File: src/rtl/seq_divider_ctrl.sv
// seq_divider_ctrl: restoring sequential divider, one quotient bit per cycle.
// Define DIV_ZERO_ERR_EN to get err_o and a single-cycle divide-by-zero exit.
module seq_divider_ctrl #(
  parameter int WIDTH = 5
) (
  input  logic             clk_i,
  input  logic             reset_i,
  input  logic             start_i,
  input  logic [WIDTH-1:0] dividend_i,
  input  logic [WIDTH-1:0] divisor_i,
  output logic             busy_o,
  output logic             done_o,
  output logic [WIDTH-1:0] quotient_o,
  output logic [WIDTH-1:0] remainder_o
`ifdef DIV_ZERO_ERR_EN
  ,
  output logic             err_o
`endif
);

  localparam int CW = $clog2(WIDTH);

  typedef enum logic [1:0] {
    IDLE = 2'd0,
    SUB  = 2'd1,
    DONE = 2'd2
  } state_e;

  state_e           state_q;
  logic [WIDTH-1:0] dvd_q;
  logic [WIDTH-1:0] dvs_q;
  logic [WIDTH-1:0] rem_q;
  logic [WIDTH-1:0] quo_q;
  logic [CW-1:0]    cnt_q;
  logic             fin_q;
  logic             busy_q;
  logic             done_q;
  logic [WIDTH-1:0] quotient_q;
  logic [WIDTH-1:0] remainder_q;
`ifdef DIV_ZERO_ERR_EN
  logic             err_q;
`endif

  logic [WIDTH:0]   shift_w;
  logic [WIDTH+1:0] trial_w;
  logic             carry_w;
  logic             accept_w;
  logic             dz_w;

  // Shift in the next dividend bit and trial-subtract via A + ~B + 1.
  always_comb begin
    shift_w = {rem_q, dvd_q[cnt_q]};
    trial_w = {1'b0, shift_w}
            + {1'b0, ~{1'b0, dvs_q}}
            + {{(WIDTH + 1){1'b0}}, 1'b1};
    carry_w = trial_w[WIDTH+1];
  end

  assign accept_w = start_i &&
                    ((state_q == IDLE) || (state_q == DONE));

`ifdef DIV_ZERO_ERR_EN
  assign dz_w = (divisor_i == '0);
`else
  assign dz_w = 1'b0;
`endif

  // Control FSM, datapath registers and registered outputs.
  always_ff @(posedge clk_i) begin
    if (reset_i) begin
      state_q     <= IDLE;
      dvd_q       <= '0;
      dvs_q       <= '0;
      rem_q       <= '0;
      quo_q       <= '0;
      cnt_q       <= '0;
      fin_q       <= 1'b0;
      busy_q      <= 1'b0;
      done_q      <= 1'b0;
      quotient_q  <= '0;
      remainder_q <= '0;
`ifdef DIV_ZERO_ERR_EN
      err_q       <= 1'b0;
`endif
    end else begin
`ifdef DIV_ZERO_ERR_EN
      err_q <= 1'b0;
`endif
      if (accept_w) begin
        dvd_q <= dividend_i;
        dvs_q <= divisor_i;
        rem_q <= '0;
        quo_q <= '0;
        cnt_q <= CW'(WIDTH - 1);
        fin_q <= 1'b0;
        if (dz_w) begin
          // Zero divisor short-cuts straight to a flagged result.
          state_q     <= DONE;
          busy_q      <= 1'b0;
          done_q      <= 1'b1;
          quotient_q  <= '0;
          remainder_q <= dividend_i;
`ifdef DIV_ZERO_ERR_EN
          err_q       <= 1'b1;
`endif
        end else begin
          state_q <= SUB;
          busy_q  <= 1'b1;
          done_q  <= 1'b0;
        end
      end else begin
        unique case (state_q)
          SUB: begin
            if (fin_q) begin
              // All bits resolved: publish the result.
              state_q     <= DONE;
              busy_q      <= 1'b0;
              done_q      <= 1'b1;
              quotient_q  <= quo_q;
              remainder_q <= rem_q;
            end else begin
              rem_q <= carry_w ? trial_w[WIDTH-1:0]
                               : shift_w[WIDTH-1:0];
              quo_q[cnt_q] <= carry_w;
              if (cnt_q == '0) begin
                fin_q <= 1'b1;
              end else begin
                cnt_q <= cnt_q - 1'b1;
              end
            end
          end
          DONE: begin
            state_q <= IDLE;
            done_q  <= 1'b0;
          end
          default: begin
            state_q <= IDLE;
          end
        endcase
      end
    end
  end

  assign busy_o      = busy_q;
  assign done_o      = done_q;
  assign quotient_o  = quotient_q;
  assign remainder_o = remainder_q;
`ifdef DIV_ZERO_ERR_EN
  assign err_o       = err_q;
`endif

endmodule
File: config.mk
export PLATFORM = asap7
export DESIGN_NAME = seq_divider_ctrl
export DESIGN_NICKNAME = d
export VERILOG_FILES = /design/src/rtl/seq_divider_ctrl.sv
export SDC_FILE = /design/constraint.sdc
export NUM_CORES = 1
export LEC_CHECK = 0
export ABC_AREA = 1
export ABC_CLOCK_PERIOD_IN_PS = 410
export BUFFER_PORTS_ARGS = -buffer_cell BUFx2_ASAP7_75t_R
export CAP_MARGIN = 20
export CORE_MARGIN = 1
export CORE_UTILIZATION = 55
export CORNER = BC
export CTS_BUF_LIST = BUFx2_ASAP7_75t_R
export DETAILED_ROUTE_END_ITERATION = 6
export HOLD_SLACK_MARGIN = 2.0
export PLACE_DENSITY = 0.78
export SLEW_MARGIN = 25
export SYNTH_ARGS = -nofsm -noshare
export SYNTH_HDL_FRONTEND = slang
export SYNTH_SLANG_ARGS = --single-unit
File: constraint.sdc
# times in ps, capacitances in fF
create_clock -name clk_i -period 410 [get_ports clk_i]
set_input_delay 102.5 -clock clk_i [delete_from_list [all_inputs] [get_ports clk_i]]
set_output_delay 102.5 -clock clk_i [all_outputs]
set_load 2 [all_outputs]
# Word-level counts from Yosys, hierarchy flattened
# Index checks and enable logic that the tools add are counted.
[totals]
reg_bits = 38
out_inout_bits = 12
word_cells = 71
[op_classes]
addsub = 3
magnitude_cmp = 2
n_eq_ne = 6
muxes = 26
n_bitwise = 5
reduce_logical = 16
[ops]
columns = ["operator", "n"]
rows = [
  ["5-bit two-way mux", 7],
  ["3-bit two-way mux", 4],
  ["1-bit two-way mux", 11],
  ["3-bit AND reduction", 3],
  ["6-bit by 6-bit adder with 7-bit output", 1],
  ["7-bit by 1-bit adder with 7-bit output (second input constant)", 1],
  ["5-bit inverter with 6-bit output", 1],
  ["2-bit AND reduction", 3],
  ["2-bit nonzero test", 3],
  ["5-bit bitwise mux", 1],
  ["3-bit by 4-bit less-than comparator with 1-bit output (second input constant)", 1],
  ["2-bit != test (second input constant)", 2],
  ["1-bit inverter", 4],
  ["1-bit binary-select mux with 3-bit select", 1],
  ["1-bit demux with 3-bit select", 1],
  ["3-bit by 1-bit greater-or-equal comparator with 1-bit output (second input constant)", 1],
  ["3-bit zero test", 1],
  ["3-bit != test (second input constant)", 1],
  ["3-bit OR reduction", 1],
  ["3-bit by 1-bit subtractor with 3-bit output (second input constant)", 1],
  ["2-bit by 1-bit == test with 1-bit output (second input constant)", 1],
  ["2-bit == test (second input constant)", 1],
  ["1-bit logical AND", 2],
  ["2-bit zero test", 1],
  ["4 further kinds", 4],
]

# Longest topological paths before layout
# Gate-level depths: netlist of run 1.
[logic_depth]
ltp_word = 5
depth_mapped = 17
mapped_depth_nobuf = 16

# Worst setup path after synthesis of run 1
# OpenSTA, ideal clock, no wires.
[synth_timing]
kind = "flip-flop to flip-flop"
startpoint = "reg cnt_q[1]"
endpoint = "reg rem_q[2]"
setup_time_ps = 15.3
arrival_ps = 264.6
setup_slack_ps = 130.1
stages_incl_launch_ff = 17
n_path_buf = 1
synth_period_minus_slack_ps = 279.9
path_cell_list = "DFFHQNx1 > BUFx2 > INVx1 > AND3x1 > NOR2x1 > NAND2x1 > AOI21x1 > INVx1 > FAx1 > INVx3 > NAND2x1 > NAND2x1 > OAI21x1 > OAI21x1 > INVx5 > OR2x2 > AOI21x1"
[synth_via]
elab_chain_cells = 5
[synth_lines]
columns = ["element", "line_no", "rtl"]
rows = [
  ["from (decl)", "34", "logic [CW-1:0] cnt_q;"],
  ["from (signal assigned)", "94", "cnt_q <= CW'(WIDTH - 1);"],
  ["from (signal assigned)", "128", "cnt_q <= cnt_q - 1'b1;"],
  ["1-bit binary-select mux with 3-bit select", "52", "shift_w = {rem_q, dvd_q[cnt_q]};"],
  ["1-bit two-way mux (not written as such)", "52", ""],
  ["6-bit by 6-bit adder with 7-bit output", "54", "+ {1'b0, ~{1'b0, dvs_q}}"],
  ["7-bit by 1-bit adder with 7-bit output", "55", "+ {{(WIDTH + 1){1'b0}}, 1'b1};"],
  ["5-bit two-way mux", "122", "rem_q <= carry_w ? trial_w[WIDTH-1:0]"],
  ["to (signal assigned)", "122", ""],
  ["to (decl)", "32", "logic [WIDTH-1:0] rem_q;"],
]
# Every way passes these cells. The select of a mux whose other input is x is not followed.
# A chain may end at the register's enable or synchronous reset.

# Worst setup path in the final report of run 1
[layout_timing]
startpoint = "reg cnt_q[0]"
endpoint = "reg rem_q[3]"
# The elaborated chain is that of the path after synthesis.

==> results.toml, run 1 <==
[synthesis]
yosysSeqAreaShare = 0.419
synth.avg_cell_area_um2 = 0.123
synth_warnings = 1
synth_nets = 230
synth-main-ff-cell = "DFFHQNx1"
synth_cell_types = 22
yosysTopAreaCell = "DFFHQNx1"
syn_area_um2 = 26.5
synth_top_area_frac = 0.419
synth_top_cells_by_area = "DFFHQNx1 42%, NAND2x1 8.6%, AOI21x1 7.9%"
syn_inst = 215
async_flop_share = 0
ys_ff_latch = 38
synthTopCellsByCount = "43 x INVx1, 38 x DFFHQNx1, 26 x NAND2x1, 18 x AOI21x1, 17 x OA21x2"
synth_most_common_cell = "INVx1"

[final_layout]
nets = 253
fillers = 267
drive_gt1_frac = 0.326
antenna_cells = 0
areaGrowthSynthToFinish_pct = 12.0
fin_area_um2 = 29.6

[cts]
ctsRootBufferMaster = "BUFx2"
cts_setup_buffers = 0
cts_buffer_depth = 2
clock_latency_ps = 39
clkTransAtPathRegs_ps = 26
postCtsHoldBufs = 0
cts_tree = "built"
cts.sinks = 38
cts_resized = 0
htree_num_levels = 2
numCtsBuffers = 5

[global_routing]
track_usage = 0.0646
grt_max_degree = 24
grt_first_pass_wirelength_um = 659
grt_remaining_overflow = 0
grt_pass1_vias = 1626

[placement]
postPlaceCellArea_um2 = 29.1
place.gp.congestion = 0.490
hpwlAfterDp_um = 284
port_buffers = 24

[run]
maxCapViolCount = 0

[route]
num_vias = 1650
first_pass_iters = 2
drt.antenna.violating_nets = 0
drt-initial-drc-count = 32
drc_errors = 0
drt_wl_total_um = 378
via_per_inst = 5.71
wire_per_inst_um = 1.31

[pwr]
power_density_nw_per_um2 = 10000
power_leakage_nw = 17.4
ir_worst_vdd_v = 0.00198

[die]
die_h_um = 8.94
coreArea_um2 = 46.3
die_area_um2 = 79.9
rows = 25
top_level_ports = 25
initial_utilization = 0.572
die_w_um = 8.94

[timing]
whs_ps = 45.2
fin_skew_ps = 3.58
rsz0062_at_grt = "no"
setup_violations = 0
period_share = 0.748
drv_slew = 0
fin_crit_ps = 307
clock.fmax_ghz = 3.26
tightestPinTransition_ps = 145
hold_viol = 0
fin_tns_setup_ps = 0
maxSlewHeadroom = 0.546

[worst_setup_path]
critPathCaptureType = "register"
reg2reg_from = "cnt_q[0]$_SDFFE_PP0P_"
path_buf_inv = 4
crit_path_max_incr_delay_ps = 56
path_cells = "INVx1, AND3x1, NOR2x1, NAND2x1, AOI21x1, INVx1, FAx1, INVx3, NAND2x1, NAND2x1, OAI21x1, OAI21x1, INVx5, NAND2x1, NAND2x1, AOI21x1"
reg2reg_depth = 16
startpoint_type = "register"
arrival_ps = 334
crit_fanout = 9
worstReg2RegEnd = "rem_q[3]$_SDFFE_PP0P_"
required_ps = 437
cp_common_cell = "NAND2x1"
r2r_slack_ps = 103
critical-path-top-delay-family = "simple AND/OR/NAND/NOR gates"
cp_slowest_cell = "DFFHQNx1"
crit_type = "reg2reg"

[min_path]
hold_path_end = "dvs_q[3]$_SDFFE_PP0P_"
hold_depth = 1
hold_start = "dvs_q[3]$_SDFFE_PP0P_"
holdCritPathClass = "reg2reg"

[status]
status = "complete, no violations"
## registers in the layout, summed over array words and instances (netlist names)
signal and flops:
busy_o 1, fin_q 1, quo_q 5, state_q 2, dvd_q 5, cnt_q 3, dvs_q 5, quotient_o 5
rem_q 5, remainder_o 5, done_o 1
## cells in the final DEF, fill, tap and decap left out, drive strengths merged
| cell type | count |
|---|---|
| NAND2 | 27 |
| OA21 | 17 |
| FA | 2 |
| BUF | 29 |
| OAI21 | 5 |
| AND2 | 4 |
| XNOR2 | 2 |
| OR4 | 4 |
| AOI21 | 18 |
| AO21 | 13 |
| NOR2 | 9 |
| DFFHQN | 38 |
| OA211 | 15 |
| OR2 | 2 |
| AND3 | 3 |
| INV | 50 |
| XOR2 | 1 |
## metal layers
metal | wire, um | track usage
M3 | 163 | 0.116
M7 | 0 | 0
M4 | 37 | 0.0341
M5 | 10 | 0.0231
M6 | 0 | 0
M2 | 166 | 0.144
## how the worst max path moves through the flow
stage,start,endpoint,slack [ps],cells past startpoint
floorplan,cnt_q[1]$_SDFFE_PP0P_,rem_q[2]$_SDFFE_PP0P_,130,16
global placement,cnt_q[0]$_SDFFE_PP0P_,rem_q[1]$_SDFFE_PP0P_,113,15
detailed placement,cnt_q[0]$_SDFFE_PP0P_,rem_q[2]$_SDFFE_PP0P_,108,15
CTS,cnt_q[0]$_SDFFE_PP0P_,rem_q[3]$_SDFFE_PP0P_,103,16
global route,cnt_q[0]$_SDFFE_PP0P_,rem_q[3]$_SDFFE_PP0P_,88,16
finish,cnt_q[0]$_SDFFE_PP0P_,rem_q[3]$_SDFFE_PP0P_,103,16
## layout make-up
| type | count | area, um^2 | area share |
|---|---|---|---|
| Multi-Input combinational cell | 122 | 12.6 | 0.425 |
| Sequential cell | 38 | 11.1 | 0.374 |
| Inverter | 47 | 2.19 | 0.0738 |
| Timing Repair Buffer | 24 | 1.75 | 0.0590 |
| Tap cell | 50 | 1.46 | 0.0492 |
| Clock buffer | 5 | 0.365 | 0.0123 |
| Clock inverter | 3 | 0.204 | 0.00689 |
## power breakdown
group,total (mW),internal (mW),leakage [nW],switching (mW)
clock network,0.0689,0.0201,0.348,0.0488
logic,0.0722,0.0314,10.8,0.0408
registers,0.156,0.149,6.20,0.00669
total,0.297,0.201,17.4,0.0964
## cell families (layout without fill, tap and decap cells)
| kind of cell | after synthesis | in the layout | share of synthesized area |
|---|---|---|---|
| buf+inv | 55 | 79 | 0.105 |
| compound gates | 68 | 68 | 0.276 |
| xor+xnor | 3 | 3 | 0.0182 |
| simple gates | 49 | 49 | 0.166 |
| fa+ha+maj | 2 | 2 | 0.0154 |
| flops | 38 | 38 | 0.419 |
## through the flow
step	power [mW]	util	instances	setup WS (ps)
after global placement	0.234	0.628	281	113
after CTS	0.299	0.640	289	103
final	0.297	0.640	289	103
after detailed placement	0.234	0.628	281	108
after global routing	0.306	0.640	289	87.8
after floorplan	0.225	-	215	130
Note: power is estimated with default switching activity, not from simulation.
==> run 2, diff against run 1 <==
--- a/config.mk
+++ b/config.mk
@@ -5,8 +5,8 @@
 export SDC_FILE = /design/constraint.sdc
 export NUM_CORES = 1
 export LEC_CHECK = 0
-export ABC_AREA = 1
-export ABC_CLOCK_PERIOD_IN_PS = 410
+export ABC_AREA = 0
+export ABC_CLOCK_PERIOD_IN_PS = 295
 export BUFFER_PORTS_ARGS = -buffer_cell BUFx2_ASAP7_75t_R
 export CAP_MARGIN = 20
 export CORE_MARGIN = 1
==> constraint.sdc (replaced) <==
# times in ps, capacitances in fF
create_clock -name clk_i -period 295 [get_ports clk_i]
set_input_delay 73.75 -clock clk_i [delete_from_list [all_inputs] [get_ports clk_i]]
set_output_delay 73.75 -clock clk_i [all_outputs]
set_load 2 [all_outputs]
==> results.toml, run 2 <==
[status]
status = "complete, no violations"

[worst_setup_path]
path_cells = "INVx1, AO21x1, NAND2x1, OA211x2, OR2x2, FAx1, INVx1, FAx1, XOR2x2, OR3x1, XNOR2x1, OA21x2"
crit_path_end = "rem_q[3]$_SDFFE_PP0P_"
critPathCaptureType = "register"
arrival_ps = 317
startpoint_type = "register"
r2r_slack_ps = 9
cp_slowest_cell = "DFFHQNx2"
startpoint = "cnt_q[1]$_SDFFE_PP0P_"
crit_path_max_incr_delay_ps = 55
reg2reg_from = "cnt_q[1]$_SDFFE_PP0P_"
reg2reg_depth = 12
required_ps = 326
cp.depth = 12
crit_fanout = 8
path_buf_inv = 2
crit_type = "reg2reg"
critical-path-top-delay-family = "compound AO/OA/AOI/OAI gates"
worstReg2RegEnd = "rem_q[3]$_SDFFE_PP0P_"

[global_routing]
grt_max_degree = 24
grt_first_pass_wirelength_um = 705
grt_remaining_overflow = 0
grt_pass1_vias = 1662
track_usage = 0.0711

[final_layout]
fin_area_um2 = 29.3
antenna_cells = 0
stdcell_count = 273
fillers = 253
areaGrowthSynthToFinish_pct = 12.4
drive_gt1_frac = 0.404
mostFrequentLayoutCell = "DFFHQNx1"
nets = 239
final_cell_mix = "37 x DFFHQNx1, 29 x NAND2x1, 29 x BUFx2"

[cts]
htree_num_levels = 2
cts_tree = "built"
postCtsHoldBufs = 0
clkTransAtPathRegs_ps = 25
cts_buffer_depth = 2
numCtsBuffers = 5
ctsRootBufferMaster = "BUFx2"
clock_latency_ps = 39
cts.sinks = 38

[route]
num_vias = 1744
drc_errors = 0
m3_length_um = 206
drt-m2-wl_um = 170
highest_layer = "M5"
routed-wl-m4_um = 36
via_per_inst = 6.39
drt_wl_total_um = 421
drt.antenna.violating_nets = 0
drt-initial-drc-count = 40
wire_per_inst_um = 1.54
first_pass_iters = 4

[run]
maxCapViolCount = 0

[die]
die_w_um = 8.88
top_level_ports = 25
die_h_um = 8.88
die_area_um2 = 78.9
coreArea_um2 = 45.9
initial_utilization = 0.567
rows = 25

[timing]
setup_violations = 0
drv_slew = 0
fin_tns_setup_ps = 0
hold_viol = 0
clock.fmax_ghz = 3.50
whs_ps = 43.3
maxSlewHeadroom = 0.584
period_share = 0.968
rsz0062_at_grt = "no"
fin_crit_ps = 286
tightestPinTransition_ps = 133
fin_skew_ps = 3.66

[synthesis]
yosysTopAreaCell = "DFFHQNx1"
synth.avg_cell_area_um2 = 0.131
syn_inst = 199
yosysSeqAreaShare = 0.426
async_flop_share = 0
synth_nets = 214
ys_ff_latch = 38
synth_top_cells_by_area = "DFFHQNx1 43%, OA211x2 12%, NAND2x1 9.7%"
synth_most_common_cell = "DFFHQNx1"
synth_top_area_frac = 0.426
synth_warnings = 1
synthTopCellsByCount = "38 x DFFHQNx1, 29 x NAND2x1, 27 x OA211x2, 26 x INVx1"
syn_area_um2 = 26.0
synth_cell_types = 29
synth-main-ff-cell = "DFFHQNx1"

[placement]
hpwlAfterDp_um = 319
postPlaceCellArea_um2 = 28.8
port_buffers = 24
place.gp.congestion = 0.488
dpl.cell_count = 267

[pwr]
power_density_nw_per_um2 = 13300
pwr-share-seq = 0.556
net-switching-power_mw = 0.116
ir_worst_vdd_v = 0.00246
power_leakage_nw = 18.8
intPower_mw = 0.273
clkPwrFrac = 0.220
combPwrFrac = 0.224
switching_share = 0.298

[min_path]
holdCritPathClass = "in2reg"
run 2: logic make-up (layout without fill, tap and decap cells):
| family | count (synthesis) | after routing | share of synthesized area |
|---|---|---|---|
| buffers and inverters | 38 | 62 | 0.0750 |
| AO/OA/AOI/OAI | 50 | 50 | 0.221 |
| XOR/XNOR | 4 | 4 | 0.0252 |
| AND/OR/NAND/NOR | 65 | 65 | 0.228 |
| adder cells (fa/ha/maj) | 4 | 4 | 0.0258 |
| flip-flops | 38 | 38 | 0.426 |
run 2: how the worst min path moves through the flow:
stage,startpoint,to,slack [ps],cells past startpoint
3_5_place_dp,busy_o$_SDFFE_PP0P_,busy_o$_SDFFE_PP0P_,50,2
6_report,reset_i,state_q[0]$_SDFFE_PP0P_,43,2
2_1_floorplan,rem_q[0]$_SDFFE_PP0P_,rem_q[0]$_SDFFE_PP0P_,46,2
5_1_grt,reset_i,state_q[0]$_SDFFE_PP0P_,43,2
4_1_cts,reset_i,state_q[0]$_SDFFE_PP0P_,43,2
3_3_place_gp,busy_o$_SDFFE_PP0P_,busy_o$_SDFFE_PP0P_,48,2
run 2: final cells by class:
class | instances | area [um^2] | share of cell area
Timing Repair Buffer | 26 | 1.92 | 0.0657
Tap cell | 50 | 1.46 | 0.0498
Clock inverter | 1 | 0.0583 | 0.00199
Multi-Input combinational cell | 123 | 13.0 | 0.444
Sequential cell | 38 | 11.1 | 0.379
Clock buffer | 5 | 0.365 | 0.0125
Inverter | 30 | 1.37 | 0.0468
run 2: power groups by stage:
| stage | logic (mW) | registers (mW) | clock network, mW |
|---|---|---|---|
| 6_report | 0.0874 | 0.217 | 0.0857 |
| 5_1_grt | 0.0912 | 0.217 | 0.0901 |
| 4_1_cts | 0.0874 | 0.217 | 0.0865 |
| 3_5_place_dp | 0.0871 | 0.224 | 0 |
| 3_3_place_gp | 0.0851 | 0.224 | 0 |
| 2_1_floorplan | 0.0763 | 0.223 | 0 |
run 2: repair_timing:
| action | in CTS | in global routing |
|---|---|---|
| setup buffers | 0 | 0 |
| resized for setup | 0 | 1 |
| endpoints found under the setup margin | 0 | 2 |
run 2: per-layer routing:
| metal | global-route usage | vias to the layer above |
|---|---|---|
| M2 | 0.152 | 930 |
| M7 | 0 | - |
| M1 | - | 718 |
| M4 | 0.0312 | 9 |
| M6 | 0 | 0 |
| M5 | 0.0238 | 0 |
| M3 | 0.140 | 87 |
run 2: worst register-to-register path, stage delays in order, from the launching register on:
cell and delay (ps):
DFFHQNx2 55, INVx1 21, AO21x1 17, NAND2x1 6
OA211x2 28, OR2x2 19, FAx1 21, INVx1 14
FAx1 21, XOR2x2 30, OR3x1 15, XNOR2x1 16
OA21x2 17
run 2: through the flow:
| step | util | worst slack [ps] | power [mW] |
|---|---|---|---|
| after floorplan | - | 17.9 | 0.299 |
| after global placement | 0.628 | 12.6 | 0.309 |
| after detailed placement | 0.628 | 4.30 | 0.311 |
| after CTS | 0.637 | 6.76 | 0.390 |
| after global routing | 0.637 | 0.703 | 0.399 |
| final | 0.637 | 9.41 | 0.390 |
==> run 3, diff against run 2 <==
==> constraint.sdc (replaced) <==
# times in ps, capacitances in fF
create_clock -name clk_i -period 295 [get_ports clk_i]
set_input_delay 44.25 -clock clk_i [delete_from_list [all_inputs] [get_ports clk_i]]
set_output_delay 44.25 -clock clk_i [all_outputs]
set_load 2 [all_outputs]
==> results.toml, run 3 (synthesized netlist as in run 2, its figures left out) <==
[status]
status = "complete, no violations"

[worst_setup_path]
worstReg2RegEnd = "rem_q[3]$_SDFFE_PP0P_"
path_cells = "INVx1, AO21x1, NAND2x1, OA211x2, OR2x2, FAx1, INVx1, FAx1, XOR2x2, OR3x1, XNOR2x1, OA21x2"
r2r_slack_ps = 11
crit_type = "reg2reg"
reg2reg_depth = 12
critPathCaptureType = "register"
crit_path_max_incr_delay_ps = 55
startpoint_type = "register"
crit_fanout = 8
cp_slowest_cell = "DFFHQNx2"
arrival_ps = 316
reg2reg_from = "cnt_q[1]$_SDFFE_PP0P_"
required_ps = 326
startpoint = "cnt_q[1]$_SDFFE_PP0P_"

[final_layout]
areaGrowthSynthToFinish_pct = 12.6
fin_area_um2 = 29.3
nets = 238
final_cell_mix = "37 x DFFHQNx1, 30 x BUFx2, 29 x NAND2x1"
drive_gt1_frac = 0.406
antenna_cells = 0
mostFrequentLayoutCell = "DFFHQNx1"
final_util = 0.638

[die]
die_h_um = 8.88
top_level_ports = 25
die_area_um2 = 78.9
initial_utilization = 0.567
coreArea_um2 = 45.9
die_w_um = 8.88
rows = 25

[cts]
cts_buffer_depth = 2
cts_tree = "built"
cts.sinks = 38
numCtsBuffers = 5
ctsRootBufferMaster = "BUFx2"
postCtsHoldBufs = 0
htree_num_levels = 2
cts_setup_buffers = 0
clock_latency_ps = 39
cts_resized = 0
clkTransAtPathRegs_ps = 26

[timing]
fin_skew_ps = 3.60
clock.fmax_ghz = 3.52
rsz0062_at_grt = "no"
fin_tns_setup_ps = 0
fin_crit_ps = 284
drv_slew = 0
setup_violations = 0
hold_viol = 0
tightestPinTransition_ps = 134
period_share = 0.964
maxSlewHeadroom = 0.580

[route]
via_per_inst = 6.37
drt.antenna.violating_nets = 0
drc_errors = 0
routed-wl-m4_um = 35
m3_length_um = 183
wire_per_inst_um = 1.44
drt-m2-wl_um = 166
drt_wl_total_um = 395
drt-initial-drc-count = 30
first_pass_iters = 2
num_vias = 1745

[min_path]
hold_path_end = "cnt_q[2]$_SDFFE_PP0P_"
hold_depth = 2
holdCritPathClass = "in2reg"
hold_start = "reset_i"

[global_routing]
grt_first_pass_wirelength_um = 678
grt_max_degree = 24
track_usage = 0.0676
grt_remaining_overflow = 0
grt_pass1_vias = 1603

[placement]
place.gp.congestion = 0.487
hpwlAfterDp_um = 302
port_buffers = 24
postPlaceCellArea_um2 = 28.8

[pwr]
ir_worst_vdd_v = 0.00226
net-switching-power_mw = 0.118
power_leakage_nw = 18.8
pwr-share-seq = 0.546
intPower_mw = 0.278
switching_share = 0.298
clkPwrFrac = 0.234
combPwrFrac = 0.220
power_density_nw_per_um2 = 13500

[run]
maxCapViolCount = 0
-- run 3: cell count changes in the layout (fill, tap and decap cells not counted) --
cell	before	now
BUFx2	29	30
BUFx3	2	1
INVx2	5	6
-- run 3: worst max path at each step --
stage	to	cells after the start	slack (ps)
6_report	rem_q[3]$_SDFFE_PP0P_	12	11
5_1_grt	rem_q[3]$_SDFFE_PP0P_	12	0.6
3_3_place_gp	rem_q[3]$_SDFFE_PP0P_	12	12
4_1_cts	rem_q[3]$_SDFFE_PP0P_	12	8
3_5_place_dp	rem_q[3]$_SDFFE_PP0P_	12	7
2_1_floorplan	rem_q[3]$_SDFFE_PP0P_	12	18
-- run 3: metal layers --
metal	GRT usage	vias up	share of wire
M2	0.146	931	0.42
M6	0	0	0
M1	-	719	-
M4	0.0359	12	0.089
M3	0.126	83	0.46
M7	0	-	0
M5	0.0233	0	0.023
-- run 3: critical path: cells and delay by family, from the launching register on --
family	cells	cell delay (ps)
DFF	1	55
buffers and inverters	2	34
xor gates and xnor gates	2	46
and+or+nand+nor	3	39
adders and majority gates	2	41
AOI/OAI and AO/OA	3	60
-- run 3: power by group through the flow --
stage	logic [mW]	registers, mW	clock network [mW]
6_report	0.0871	0.216	0.0928
5_1_grt	0.0907	0.217	0.100
4_1_cts	0.0870	0.216	0.0949
3_5_place_dp	0.0869	0.224	0
3_3_place_gp	0.0849	0.224	0
2_1_floorplan	0.0763	0.223	0
-- run 3: area by class of cell --
class,instances,area [um^2]
multi-input combinational,123,13.0
clock inverter,2,0.117
timing repair buffer,25,1.84
sequential,38,11.1
tap,50,1.46
fill,250,16.6
clock buffer,6,0.437
inverter,30,1.37
-- run 3: metrics by stage --
step / power [mW] / hold slack, ps / setup slack, ps / instances
global route: 0.408 / 11.7 / 0.624 / 274
floorplan: 0.299 / 39.0 / 17.9 / 199
detailed placement: 0.311 / 48.8 / 6.77 / 266
global placement: 0.309 / 48.3 / 12.5 / 266
CTS: 0.398 / 13.3 / 8.05 / 274
finish: 0.396 / 13.6 / 10.7 / 274
